`config.mk`:
```
export PLATFORM = ihp-sg13g2
export DESIGN_NAME = lsr8_seq_flat
export DESIGN_NICKNAME = d
export VERILOG_FILES = /design/src/rtl/lsr8_seq_pkg.sv /design/src/rtl/lsr8_seq_if.sv /design/src/rtl/lsr8_step.sv /design/src/rtl/lsr8_seq.sv /design/src/flat_wrapper.sv
export SDC_FILE = /design/constraint.sdc
export NUM_CORES = 1
export LEC_CHECK = 0
export ABC_AREA = 1
export BUFFER_PORTS_ARGS = -buffer_cell sg13g2_buf_1
export CAP_MARGIN = 10
export CELL_PAD_IN_SITES_DETAIL_PLACEMENT = 0
export CELL_PAD_IN_SITES_GLOBAL_PLACEMENT = 1
export CORE_UTILIZATION = 47
export CTS_BUF_LIST = sg13g2_buf_2
export DETAILED_ROUTE_END_ITERATION = 10
export GPL_TIMING_DRIVEN = 0
export PLACE_DENSITY_LB_ADDON = 0.1
export SETUP_SLACK_MARGIN = 0.15
export SYNTH_ARGS = -nofsm -noshare
export SYNTH_HDL_FRONTEND = slang
export SYNTH_SLANG_ARGS = --single-unit
```
`constraint.sdc`:
```
create_clock -name clk -period 1.55 [get_ports clk]
set_input_delay 0 -clock clk [delete_from_list [all_inputs] [get_ports clk]]
set_output_delay 0 -clock clk [all_outputs]
set_load 0.05 [all_outputs]
```
`src/rtl/lsr8_seq_pkg.sv`:
```
// lsr8_seq_pkg: shared types and constants for the sequential right shifter.
// Holds the FSM state enum, datapath width, per-cycle step limit and step helper.
package lsr8_seq_pkg;

  localparam int W        = 8;
  localparam int STEP_MAX = 3;

  typedef enum logic [1:0] {
    IDLE  = 2'd0,
    SHIFT = 2'd1,
    DONE  = 2'd2
  } state_t;

  function automatic logic [1:0] step_of(
    input logic [2:0] r
  );
    if (r > 3'(STEP_MAX))
      return 2'(STEP_MAX);
    return r[1:0];
  endfunction

endpackage

```
`src/rtl/lsr8_seq_if.sv`:
```
// lsr8_seq_if: start/done request bus of lsr8_seq.
// master drives start/d_in/shamt[/op]; slave returns busy/done/d_out.
interface lsr8_seq_if;
  import lsr8_seq_pkg::*;

  logic         start;
  logic [W-1:0] d_in;
  logic [2:0]   shamt;
`ifdef LSR8_SEQ_ASR_EN
  logic         op;
`endif
  logic         busy;
  logic         done;
  logic [W-1:0] d_out;

  modport master (
    output start,
    output d_in,
    output shamt,
`ifdef LSR8_SEQ_ASR_EN
    output op,
`endif
    input  busy,
    input  done,
    input  d_out
  );

  modport slave (
    input  start,
    input  d_in,
    input  shamt,
`ifdef LSR8_SEQ_ASR_EN
    input  op,
`endif
    output busy,
    output done,
    output d_out
  );

endinterface

```
`src/rtl/lsr8_step.sv`:
```
// lsr8_step: combinational 0-3 bit right shift, vacated bits take fill.
// Ports: a (value), sh (step), fill (fill bit), y (shifted value).
module lsr8_step
  import lsr8_seq_pkg::*;
(
  input  logic [W-1:0] a,
  input  logic [1:0]   sh,
  input  logic         fill,
  output logic [W-1:0] y
);

  logic [W+STEP_MAX-1:0] ext;

  assign ext = {{STEP_MAX{fill}}, a};

  for (genvar i = 0; i < W; i++) begin : g_mux
    assign y[i] = sh[1]
      ? (sh[0] ? ext[i+3] : ext[i+2])
      : (sh[0] ? ext[i+1] : ext[i]);
  end

endmodule

```
`src/rtl/lsr8_seq.sv`:
```
// lsr8_seq: iterative 8-bit shift right, up to 3 bits per clock.
// Ports: clk, reset (sync, high), bus (slave); LSR8_SEQ_ASR_EN adds op/sign fill.
module lsr8_seq
  import lsr8_seq_pkg::*;
(
  input  logic       clk,
  input  logic       reset,
  lsr8_seq_if.slave  bus
);

  state_t       state_q;
  state_t       state_d;
  logic [W-1:0] acc_q;
  logic [2:0]   rem_q;
  logic [W-1:0] dout_q;
  logic [1:0]   step;
  logic [W-1:0] shifted;
  logic         fill;
  logic         last;
  logic         accept;

`ifdef LSR8_SEQ_ASR_EN
  logic op_q;
  assign fill = op_q & acc_q[W-1];
`else
  assign fill = 1'b0;
`endif

  assign step   = step_of(rem_q);
  assign last   = rem_q <= 3'(STEP_MAX);
  assign accept = bus.start
    && (state_q == IDLE || state_q == DONE);

  lsr8_step u_step (
    .a    (acc_q),
    .sh   (step),
    .fill (fill),
    .y    (shifted)
  );

  always_ff @(posedge clk) begin
    if (reset)
      state_q <= IDLE;
    else
      state_q <= state_d;
  end

  always_comb begin
    state_d = state_q;
    unique case (1'b1)
      (state_q == IDLE),
      (state_q == DONE): begin
        if (!bus.start)
          state_d = IDLE;
        else if (bus.shamt == 3'd0)
          state_d = DONE;
        else
          state_d = SHIFT;
      end
      (state_q == SHIFT): begin
        if (last)
          state_d = DONE;
      end
      default: state_d = IDLE;
    endcase
  end

  always_comb begin
    bus.busy  = 1'b0;
    bus.done  = 1'b0;
    bus.d_out = dout_q;
    unique case (1'b1)
      (state_q == SHIFT): bus.busy = 1'b1;
      (state_q == DONE):  bus.done = 1'b1;
      default: ;
    endcase
  end

  always_ff @(posedge clk) begin
    if (reset) begin
      acc_q  <= '0;
      rem_q  <= '0;
      dout_q <= '0;
`ifdef LSR8_SEQ_ASR_EN
      op_q   <= 1'b0;
`endif
    end else if (accept) begin
      acc_q <= bus.d_in;
      rem_q <= bus.shamt;
`ifdef LSR8_SEQ_ASR_EN
      op_q  <= bus.op;
`endif
      if (bus.shamt == 3'd0)
        dout_q <= bus.d_in;
    end else if (state_q == SHIFT) begin
      acc_q <= shifted;
      rem_q <= rem_q - {1'b0, step};
      if (last)
        dout_q <= shifted;
    end
  end

endmodule
```
`src/flat_wrapper.sv`:
```
// flat-port wrapper written by rule: the top's interface ports become plain ports
module lsr8_seq_flat import lsr8_seq_pkg::*;
  (clk, reset, bus_start, bus_d_in, bus_shamt, bus_busy, bus_done, bus_d_out);
  lsr8_seq_if bus_i ();
  input  logic clk;
  input  logic reset;
  input wire logic [$bits(bus_i.start)-1:0] bus_start;
  input wire logic [$bits(bus_i.d_in)-1:0] bus_d_in;
  input wire logic [$bits(bus_i.shamt)-1:0] bus_shamt;
  output wire logic [$bits(bus_i.busy)-1:0] bus_busy;
  output wire logic [$bits(bus_i.done)-1:0] bus_done;
  output wire logic [$bits(bus_i.d_out)-1:0] bus_d_out;
  assign bus_i.start = bus_start;
  assign bus_i.d_in = bus_d_in;
  assign bus_i.shamt = bus_shamt;
  assign bus_busy = bus_i.busy;
  assign bus_done = bus_i.done;
  assign bus_d_out = bus_i.d_out;
  lsr8_seq u_core (.clk(clk), .reset(reset), .bus(bus_i));
endmodule
```
==> results of run 1 <==
layout make-up:
cell class / instances / area (sq um) / share of cell area
repair buffers: 30 / 223 / 0.0801
inverters: 20 / 123 / 0.0443
plain buffers: 5 / 61.7 / 0.0221
flip-flops and latches: 21 / 1030 / 0.369
multi-input cells: 130 / 1130 / 0.407
clock inverters: 3 / 16.3 / 0.00586
tie cells: 21 / 152 / 0.0547
clock buffers: 5 / 45.4 / 0.0163
per-stage QoR:
stage / hold WS, ps / setup slack, ps / utilization / cell area (sq um)
after floorplan: 153 / 618 / - / 2500
after global placement: 240 / 449 / 0.557 / 2660
after detailed placement: 241 / 172 / 0.569 / 2710
after CTS: 19.4 / 156 / 0.582 / 2780
after global routing: 7.37 / 157 / 0.584 / 2790
final: 34.3 / 277 / 0.584 / 2790
per-layer routing:
metal,vias up,part of all wire
Metal1,668,-
Metal2,540,0.55
Metal3,29,0.41
Metal4,5,0.026
Metal5,-,0.0051
synth_stat cells:
master / n / share of area
nand3_1: 2 / 0.0077
buf_8: 1 / 0.010
tiehi: 1 / 0.0031
inv_4: 2 / 0.0093
a221oi_1: 1 / 0.0062
buf_4: 1 / 0.0062
nand2b_1: 2 / 0.0077
o21ai_1: 12 / 0.046
nor3_2: 5 / 0.035
nor2b_1: 15 / 0.058
and2_1: 1 / 0.0039
nand2_1: 25 / 0.077
a21oi_1: 10 / 0.039
inv_1: 16 / 0.037
nand2_2: 5 / 0.023
nor2_1: 35 / 0.11
dfrbpq_1: 21 / 0.44
a22oi_1: 1 / 0.0046
inv_2: 2 / 0.0062
nor3_1: 13 / 0.050
buf_2: 1 / 0.0039
nor2_2: 2 / 0.0093
buf_1: 2 / 0.0062
and3_1: 1 / 0.0054
worst min-delay path, delay by kind of cell:
family	cells	cell delay, ps
buffers and inverters	1	60
AO/OA/AOI/OAI	2	150
where the power goes:
part / internal [mW] / switching [mW] / total, mW
Combinational: 0.103 / 0.197 / 0.301
Sequential: 0.798 / 0.0213 / 0.819
Clock: 0.0706 / 0.129 / 0.200
Total: 0.971 / 0.348 / 1.32
worst min path at each step:
stage / startpoint / cells after the start / end
CTS: bus_shamt[1] / 3 / u_core.rem_q[1]$_SDFFE_PP0P_
finish: bus_shamt[1] / 3 / u_core.rem_q[1]$_SDFFE_PP0P_
floorplan: bus_shamt[2] / 2 / u_core.rem_q[2]$_SDFFE_PP0P_
global route: bus_shamt[1] / 3 / u_core.rem_q[1]$_SDFFE_PP0P_
global placement: bus_shamt[2] / 3 / u_core.rem_q[2]$_SDFFE_PP0P_
detailed placement: bus_shamt[1] / 3 / u_core.rem_q[1]$_SDFFE_PP0P_
sequential cells by signal, indices dropped and copies added (netlist names):
| signal | count |
|---|---|
| u_core.acc_q | 8 |
| u_core.bus.d_out | 8 |
| u_core.rem_q | 3 |
| u_core.state_q | 2 |
cells in the final DEF, fill, tap and decap left out, types with 10 or more instances in the layout:
cell type,Yosys,final
tiehi,1,21
a21oi_1,10,10
nand2_1,25,24
dfrbpq_1,21,21
inv_1,16,19
nor3_1,13,13
nor2_1,35,35
o21ai_1,12,12
nor2b_1,15,15
buf_1,2,29
cell families after synthesis:
logic type	synth area share
other	0.00309
flip-flops	0.438
buffers and inverters	0.0787
AO/OA/AOI/OAI	0.0957
AND/OR/NAND/NOR	0.385
==> qor.csv, run 1 <==
stage,metric,value,unit
global_routing,GR Layer Usage Metal4,0,
die,full die area,0.0112,sq mm
sta,fin crit share,0.821,
die,Vert. Die Dim,106,microns
worst_setup_path,CP Depth,9,
clock_tree,post-CTS resize count,0,
clock_tree,hold_buf cts,0,
worst_setup_path,Critical R2R Launch,u_core.rem_q[2]$_SDFFE_PP0P_,
placement,placed instance count,227,
die,Die X,106,microns
sta,FMAX,786,MHz
sta,# setup viols final,0,
detailed_routing,DRT Pass-1 Iters,4,
detailed_routing,Routed wire per std cell,19.4,microns
detailed_routing,WL Metal2,2530,microns
sta,RSZ-0062 raised after global routing,no,
final_layout,ant diodes,0,
pwr,maximum vdd drop,4.35,mV
placement,routability congestion estimate,0.485,
worst_setup_path,Crit path largest cell delay,200,ps
worst_setup_path,Worst Setup SP,u_core.rem_q[2]$_SDFFE_PP0P_,
clock_tree,clk buf depth,2,
yosys,Post-Syn Instances,177,
worst_setup_path,"delay-heaviest family, CP",simple AND/OR/NAND/NOR gates,
worst_setup_path,Crit path required time,1620,ps
global_routing,largest net degree at the start of global routing,9,
sta,setup tns final,0,ps
yosys,post-synthesis sequential area ratio,0.438,
worst_setup_path,Worst Path Arrival,1340,ps
worst_setup_path,worst r2r dst,u_core.acc_q[6]$_SDFFE_PP0P_,
pwr,Cell Pwr Density,474,mW/mm^2
die,Initial Util,0.493,
die,CORE AREA,0.00477,sq mm
global_routing,GR Metal2 Demand/Resource,0.161,
yosys,"FF+latch count, synth",21,
sta,Fin Clk Skew,9.29,ps
final_layout,FILL cells,296,
die,# IOs,24,
clock_tree,post-CTS setup buffers,0,
run_status,outcome,finished clean,
placement,Port-buffer cells,22,
sta,endpoints failing hold,0,
global_routing,first-pass GRT wire length,7250,microns
yosys,synth unique cells,24,
worst_setup_path,R2R cell count,9,
yosys,cell area after synthesis,0.00235,sq mm
clock_tree,Worst-path clk slew,70,ps
clock_tree,Num CTS Buffers,5,
job,maxcap violations,0,
worst_setup_path,crit path to,u_core.acc_q[6]$_SDFFE_PP0P_,
sta,Final Max Tran Viols,0,
sta,Tightest Pin Transition,221,ps
global_routing,gr usage total,0.0609,
global_routing,GRT Max-Usage Layer,Metal2,
clock_tree,# clock sinks,21,
sta,Final Critical Period,1270,ps
die,well tap count,0,
clock_tree,TritonCTS clock tree,done,
yosys,Syn Area/Cell,13.3,sq um
detailed_routing,Metal3 WL,1880,microns
worst_setup_path,CP Capture Type,flip-flop,
final_layout,nets,248,
clock_tree,H-tree levels,2,
final_layout,"Area growth, synth to finish",18.4,%
global_routing,global route total overflow,0,
detailed_routing,# DRC,0,
detailed_routing,vias per cell,5.29,
worst_setup_path,Worst path most repeated cell,buf_1,
clock_tree,root buffer cell,buf_2,
worst_setup_path,WS Path Type,reg2reg,
detailed_routing,routed wire length,4550,microns
worst_setup_path,CP Max Fanout,8,
final_layout,fin cells,235,
detailed_routing,vias post-DR,1242,
global_routing,initial antenna violation count,0,
global_routing,vias in the first global route,1199,
pwr,Pwr Total,1.32,mW
clock_tree,Clock Latency Late Sink,200,ps
sta,Max-slew headroom,0.912,
worst_setup_path,CP Launch Type,flip-flop,
worst_setup_path,cells along the critical path,buf_8 -> buf_1 -> nor2_2 -> buf_1 -> nor2b_1 -> nor2_1 -> nand2_1 -> and2_1 -> a21oi_1,
worst_setup_path,critical path buffer and inverter count,3,
worst_setup_path,CP max-delay cell,dfrbpq_1,
worst_setup_path,R2R Setup Slk,280,ps
detailed_routing,Post-DRT Antenna Nets,0,
die,number of core rows,18,
yosys,synth warn,1,
detailed_routing,number of DRC markers in iteration 0,48,
sta,max-fanout violation count,0,
pwr,leak pwr,129,nW
global_routing,Metal3 usage,0.0914,
placement,DP Wirelength,3640,microns
detailed_routing,Metal4 WL,119,microns
final_layout,layout cell share with drive strength beyond 1,0.119,
hold_path,worst min path class,in2reg,
(Power assumes the default switching activity.)
==> run 2, diff against run 1 <==
CORE_UTILIZATION = 44   (was 47)
clock period = 1.3 ns   (was 1.55 ns; I/O delays follow)
==> run 2 against run 1 <==
  * Worst setup slack got worse by 61 ps
  * Clock skew down 2.9 ps
  * Hold slack gained 12 ps
  * Largest cell class unchanged
  * Highest routed layer unchanged
  * Clock-buffer cell count unchanged
  * Cell count is 2.1% higher
  * Critical endpoint is now u_core.bus.d_out[2]$_SDFFE_PP0P_
  * Combinational power rose by 32%
==> qor.csv, run 2 (synthesized netlist as in run 1, its figures left out) <==
stage,metric,value,unit,change
run_status,outcome,finished clean,,
final_layout,nets,253,,+2.0%
placement,placed instance count,227,,unchanged
sta,FMAX,923,MHz,+17%
clock_tree,TritonCTS clock tree,done,,
detailed_routing,WL Metal2,2630,microns,+4.3%
clock_tree,Worst-path clk slew,70,ps,about the same
worst_setup_path,CP Launch Type,flip-flop,,
clock_tree,root buffer cell,buf_2,,
final_layout,"most common cell after layout, fill and taps aside",nor2_1,,
pwr,Clk pwr share,0.141,,-0.010
pwr,maximum vdd drop,6.10,mV,+40%
detailed_routing,# DRC,0,,unchanged
final_layout,FILL cells,299,,+1.0%
sta,endpoints failing hold,0,,unchanged
sta,Tightest Pin Transition,227,ps,+5.53 ps
global_routing,initial antenna violation count,0,,unchanged
sta,Max-slew headroom,0.910,,-0.00221
clock_tree,hold_buf cts,0,,unchanged
worst_setup_path,worst r2r dst,u_core.bus.d_out[2]$_SDFFE_PP0P_,,
die,well tap count,0,,unchanged
worst_setup_path,R2R cell count,11,,+2
sta,Final Critical Period,1080,ps,-189 ps
die,CORE AREA,0.00493,sq mm,+3.4%
detailed_routing,DRT Pass-1 Iters,4,,unchanged
worst_setup_path,R2R Setup Slk,220,ps,-60 ps
pwr,P_sw,0.412,mW,+18%
final_layout,layout cell share with drive strength beyond 1,0.175,,+0.0559
sta,Final Max Tran Viols,0,,unchanged
worst_setup_path,Worst Setup SP,u_core.state_q[0]$_SDFFE_PP0P_,,
clock_tree,# clock sinks,21,,unchanged
sta,RSZ-0062 raised after global routing,yes,,
hold_path,worst min path class,in2reg,,
global_routing,global route total overflow,0,,unchanged
die,Die X,108,microns,+2.2%
worst_setup_path,CP Capture Type,flip-flop,,
pwr,Switching Share,0.257,,-0.00682
placement,placed cell areas,0.00271,sq mm,unchanged
clock_tree,clk buf depth,2,,unchanged
placement,Port-buffer cells,22,,unchanged
sta,# setup viols final,0,,unchanged
worst_setup_path,CP Max Fanout,8,,unchanged
pwr,Pint,1.19,mW,+23%
detailed_routing,Metal4 WL,116,microns,-2.5%
sta,fin crit share,0.833,,+0.0123
detailed_routing,Routed wire per std cell,19.4,microns,about the same
placement,routability congestion estimate,0.469,,-3.2%
placement,DP Wirelength,3670,microns,+0.85%
detailed_routing,Metal3 WL,1890,microns,about the same
pwr,sequential share of power,0.611,,-0.010
worst_setup_path,cells along the critical path,inv_4 -> nand2_2 -> buf_4 -> buf_8 -> nand2_2 -> nand2_2 -> nor2_2 -> buf_8 -> nor2_1 -> nor2_1 -> nor2b_2,,
detailed_routing,routed wire length,4650,microns,+2.0%
worst_setup_path,"delay-heaviest family, CP",simple AND/OR/NAND/NOR gates,,
global_routing,GRT Max-Usage Layer,Metal2,,
final_layout,fin util,0.592,,+0.00789
worst_setup_path,Crit path largest cell delay,210,ps,about the same
worst_setup_path,Worst Path Arrival,1170,ps,-170 ps
die,# IOs,24,,unchanged
die,Initial Util,0.477,,-0.0163
hold_path,beginning of the worst hold path,bus_shamt[1],,
global_routing,GR Layer Usage Metal4,0,,unchanged
final_layout,fin cells,240,,+2.1%
final_layout,ant diodes,0,,unchanged
clock_tree,Num CTS Buffers,5,,unchanged
worst_setup_path,WS Path Type,reg2reg,,
final_layout,"Area growth, synth to finish",24.2,%,
pwr,leak pwr,135,nW,+4.3%
hold_path,Hold Path Sink,u_core.rem_q[1]$_SDFFE_PP0P_,,
global_routing,gr usage total,0.0569,,-0.00395
die,number of core rows,18,,unchanged
detailed_routing,Post-DRT Antenna Nets,0,,unchanged
worst_setup_path,CP max-delay cell,dfrbpq_2,,
global_routing,Metal3 usage,0.0883,,-0.00307
global_routing,first-pass GRT wire length,7500,microns,+3.5%
clock_tree,H-tree levels,2,,unchanged
detailed_routing,number of DRC markers in iteration 0,82,,+71%
die,full die area,0.0117,sq mm,+4.5%
clock_tree,Clock Latency Late Sink,200,ps,about the same
detailed_routing,vias post-DR,1218,,-1.9%
detailed_routing,vias per cell,5.08,,-4.0%
sta,Fin Clk Skew,6.41,ps,-2.88 ps
worst_setup_path,critical path buffer and inverter count,4,,+1
final_layout,"commonest non-fill, non-tap cells in the layout","nor2_1, buf_1, nand2_1",,
global_routing,GR Metal2 Demand/Resource,0.147,,-0.0137
sta,setup tns final,0,ps,unchanged
hold_path,Hold Path Stages,3,,unchanged
pwr,Logic pwr share,0.248,,+0.020
global_routing,largest net degree at the start of global routing,9,,unchanged
worst_setup_path,Worst path most repeated cell,nand2_2,,
worst_setup_path,Critical R2R Launch,u_core.state_q[0]$_SDFFE_PP0P_,,
pwr,Cell Pwr Density,549,mW/mm^2,+16%
final_layout,Final Cell Area,0.00292,sq mm,+4.8%
die,Vert. Die Dim,108,microns,+2.2%
global_routing,vias in the first global route,1232,,+2.8%
worst_setup_path,Crit path required time,1390,ps,-230 ps
sta,max-fanout violation count,0,,unchanged
job,maxcap violations,0,,unchanged
[run 2: changes by cell type in the layout (fill, tap and decap cells not counted), sizes merged]
cell / previous run / this run
buf: 40 / 45
[run 2: per-stage QoR]
step	power (mW)	hold WS (ps)	setup WS (ps)
5_1_grt	1.68	36.9	137
4_1_cts	1.58	41.2	158
2_1_floorplan	1.25	153	368
3_3_place_gp	1.33	251	192
6_report	1.60	46.2	217
3_5_place_dp	1.35	251	-61.4
[run 2: how the worst max path moves through the flow]
stage	to	depth (start not counted)	slack, ps
after global placement	u_core.bus.d_out[0]$_SDFFE_PP0P_	7	190
final	u_core.bus.d_out[2]$_SDFFE_PP0P_	11	220
after CTS	u_core.acc_q[6]$_SDFFE_PP0P_	9	160
after floorplan	u_core.bus.d_out[3]$_SDFFE_PP0P_	8	370
after detailed placement	u_core.bus.d_out[0]$_SDFFE_PP0P_	10	-60
after global routing	u_core.bus.d_out[5]$_SDFFE_PP0P_	10	140
[run 2: final cells by class]
cell class | instances | area, sq um | share of cell area
buffer | 5 | 61.7 | 0.0211
sequential | 21 | 1030 | 0.354
clock inverter | 3 | 16.3 | 0.00559
multi-input combinational | 130 | 1160 | 0.396
inverter | 20 | 127 | 0.0435
tie | 21 | 152 | 0.0522
clock buffer | 5 | 45.4 | 0.0155
timing repair buffer | 35 | 328 | 0.112
[run 2: worst min-delay path: stages]
cell and delay [ps]:
buf_1 70, o21ai_1 90, a21oi_1 50
[run 2: power groups by stage]
stage | clock [mW] | combinational [mW] | sequential [mW]
finish | 0.225 | 0.398 | 0.979
global route | 0.253 | 0.442 | 0.983
CTS | 0.232 | 0.369 | 0.979
detailed placement | 0 | 0.353 | 0.994
global placement | 0 | 0.339 | 0.993
floorplan | 0 | 0.222 | 1.03
[run 2: layer usage]
layer	share of wire	vias to the layer above
Metal4	0.025	2
Metal5	0.0017	-
Metal3	0.41	31
Metal2	0.57	503
Metal1	-	682
[run 2: what timing repair did]
item,4_1_cts,5_1_grt
gates resized for setup,11,16
endpoints found under the setup margin,19,17
pin swaps,1,4
hold endpoints to repair,0,0
setup buffers,1,4
==> run 3, diff against run 2 <==
CORE_UTILIZATION = 40   (was 44)
clock period = 0.9 ns   (was 1.3 ns; I/O delays follow)
==> run 3 against run 2 <==
  * The flow now finishes with violations (setup timing)
  * Non-clock buffer count up 22
  * Largest power group unchanged
  * Highest routed layer unchanged
  * First-iteration DRC count up 40%
  * Die area up 6.7%
==> qor.csv, run 3 (synthesized netlist as in run 1, its figures left out) <==
stage,metric,value,unit,change
run_status,outcome,"finished, violations left",,
run_status,failing checks,setup timing,,
die,full die area,0.0125,sq mm,+6.7%
sta,# setup viols final,19,,+19
clock_tree,clk buf depth,2,,unchanged
hold_path,worst min path class,in2reg,,
final_layout,"commonest non-fill, non-tap cells in the layout","buf_1, tiehi, nor2_1",,
sta,final setup margin,-152,ps,-368 ps
worst_setup_path,CP Launch Type,flip-flop,,
pwr,Clk pwr share,0.135,,-0.006
pwr,sequential share of power,0.549,,-0.062
final_layout,ant diodes,0,,unchanged
pwr,P_sw,0.714,mW,+73%
final_layout,"Area growth, synth to finish",51.5,%,
die,# IOs,24,,unchanged
detailed_routing,DRT Pass-1 Iters,4,,unchanged
detailed_routing,WL Metal2,3060,microns,+16%
worst_setup_path,WS Path Type,reg2reg,,
detailed_routing,# DRC,0,,unchanged
final_layout,layout cell share with drive strength beyond 1,0.344,,+0.169
die,Vert. Die Dim,112,microns,+3.3%
global_routing,vias in the first global route,1359,,+10%
global_routing,largest net degree at the start of global routing,9,,unchanged
final_layout,nets,275,,+8.7%
final_layout,FILL cells,307,,+2.7%
pwr,leak pwr,144,nW,+7.1%
sta,fin crit share,1.17,,+0.335
sta,Final Max Tran Viols,0,,unchanged
sta,Final Critical Period,1050,ps,-31.6 ps
detailed_routing,Metal3 WL,2250,microns,+19%
final_layout,fin util,0.650,,+0.0581
worst_setup_path,Worst Path Arrival,1140,ps,-30 ps
worst_setup_path,CP Max Fanout,8,,unchanged
pwr,Cell Pwr Density,725,mW/mm^2,+32%
sta,hold slack final,51.6,ps,+5.44 ps
sta,Tightest Pin Transition,240,ps,+12.8 ps
global_routing,first-pass GRT wire length,8320,microns,+11%
sta,setup tns final,-2070,ps,-2070 ps
clock_tree,hold_buf cts,0,,unchanged
global_routing,initial antenna violation count,0,,unchanged
sta,Max-slew headroom,0.904,,-0.00511
die,Die X,112,microns,+3.3%
clock_tree,Worst-path clk slew,80,ps,about the same
clock_tree,Num CTS Buffers,5,,unchanged
sta,Fin Clk Skew,12.6,ps,+6.18 ps
sta,max-fanout violation count,0,,unchanged
global_routing,global route total overflow,0,,unchanged
pwr,Pint,1.87,mW,+57%
worst_setup_path,Crit path required time,980,ps,-410 ps
sta,endpoints failing hold,0,,unchanged
job,maxcap violations,0,,unchanged
clock_tree,TritonCTS clock tree,done,,
global_routing,gr usage total,0.0608,,+0.00388
detailed_routing,Metal4 WL,201,microns,+73%
clock_tree,Clock Latency Late Sink,200,ps,about the same
die,CORE AREA,0.00548,sq mm,+11%
detailed_routing,Routed wire per std cell,21.0,microns,+8.7%
sta,FMAX,951,MHz,+3.0%
die,well tap count,0,,unchanged
pwr,Logic pwr share,0.315,,+0.067
detailed_routing,vias per cell,5.40,,+6.4%
placement,Port-buffer cells,22,,unchanged
detailed_routing,routed wire length,5510,microns,+19%
die,Initial Util,0.429,,-0.0478
sta,RSZ-0062 raised after global routing,yes,,
detailed_routing,Post-DRT Antenna Nets,0,,unchanged
placement,routability congestion estimate,0.474,,+1.1%
worst_setup_path,CP Capture Type,flip-flop,,
clock_tree,# clock sinks,21,,unchanged
die,number of core rows,19,,+1
placement,pre-CTS worst setup slack,-418,ps,-356 ps
pwr,maximum vdd drop,4.58,mV,-25%
placement,DP Wirelength,3840,microns,+4.7%
final_layout,"most common cell after layout, fill and taps aside",buf_1,,
clock_tree,root buffer cell,buf_2,,
detailed_routing,number of DRC markers in iteration 0,115,,+40%
pwr,Switching Share,0.276,,+0.0195
detailed_routing,vias post-DR,1415,,+16%
clock_tree,H-tree levels,2,,unchanged
run 3: power groups by stage:
stage          registers (mW)  logic (mW)  clock network (mW)
3_5_place_dp             1.44       0.521                   0
2_1_floorplan            1.49       0.328                   0
4_1_cts                  1.42       0.691               0.354
5_1_grt                  1.42       0.879               0.394
3_3_place_gp             1.44       0.502                   0
6_report                 1.42       0.815               0.349
run 3: per-layer routing:
metal | share of wire | track usage | vias to the layer above
Metal5 | 0.00073 | 0 | -
Metal3 | 0.41 | 0.0908 | 42
Metal1 | - | - | 724
Metal4 | 0.036 | 0 | 4
Metal2 | 0.55 | 0.161 | 645
run 3: worst max-delay path, stage by stage (launching register included):
cell and delay [ps]:
dfrbpq_1 200, inv_2 40, nand2_2 80, nand2_2 60, buf_8 80, nand2_2 50, nor2_2 100, buf_8 120
inv_8 40, nor3_2 120, nor2b_1 50
run 3: timing repair:
action / 4_1_cts / 5_1_grt
endpoints found under the setup margin: 22 / 23
setup buffers: 16 / 11
pin swaps: 20 / 19
gates resized for setup: 67 / 29
run 3: cell type report:
cell class                 instances  area (sq um)  share of cell area
multi-input combinational        130          1320               0.372
sequential                        21          1030               0.290
timing repair buffer              57           711               0.200
inverter                          20           172              0.0484
tie                               21           152              0.0428
buffer                             5           107              0.0300
clock buffer                       5          45.4              0.0127
clock inverter                     3          16.3             0.00458
run 3: stage by stage:
stage	cell area (sq um)	std cells	total power [mW]
6_report	3560	262	2.58
2_1_floorplan	2520	197	1.82
5_1_grt	3560	262	2.70
4_1_cts	3270	251	2.46
3_3_place_gp	2680	219	1.94
3_5_place_dp	2730	227	1.96
run 3: final timing paths:
check	startpoint	to	slack [ps]	cells past startpoint
worst max-delay path	u_core.state_q[1]$_SDFFE_PP0P_	u_core.bus.d_out[0]$_SDFFE_PP0P_	-150	10
worst max register to register	u_core.state_q[1]$_SDFFE_PP0P_	u_core.bus.d_out[0]$_SDFFE_PP0P_	-150	10
worst min register to register	u_core.bus.d_out[5]$_SDFFE_PP0P_	u_core.bus.d_out[5]$_SDFFE_PP0P_	350	2
worst min-delay path	bus_shamt[0]	u_core.rem_q[0]$_SDFFE_PP0P_	50	3
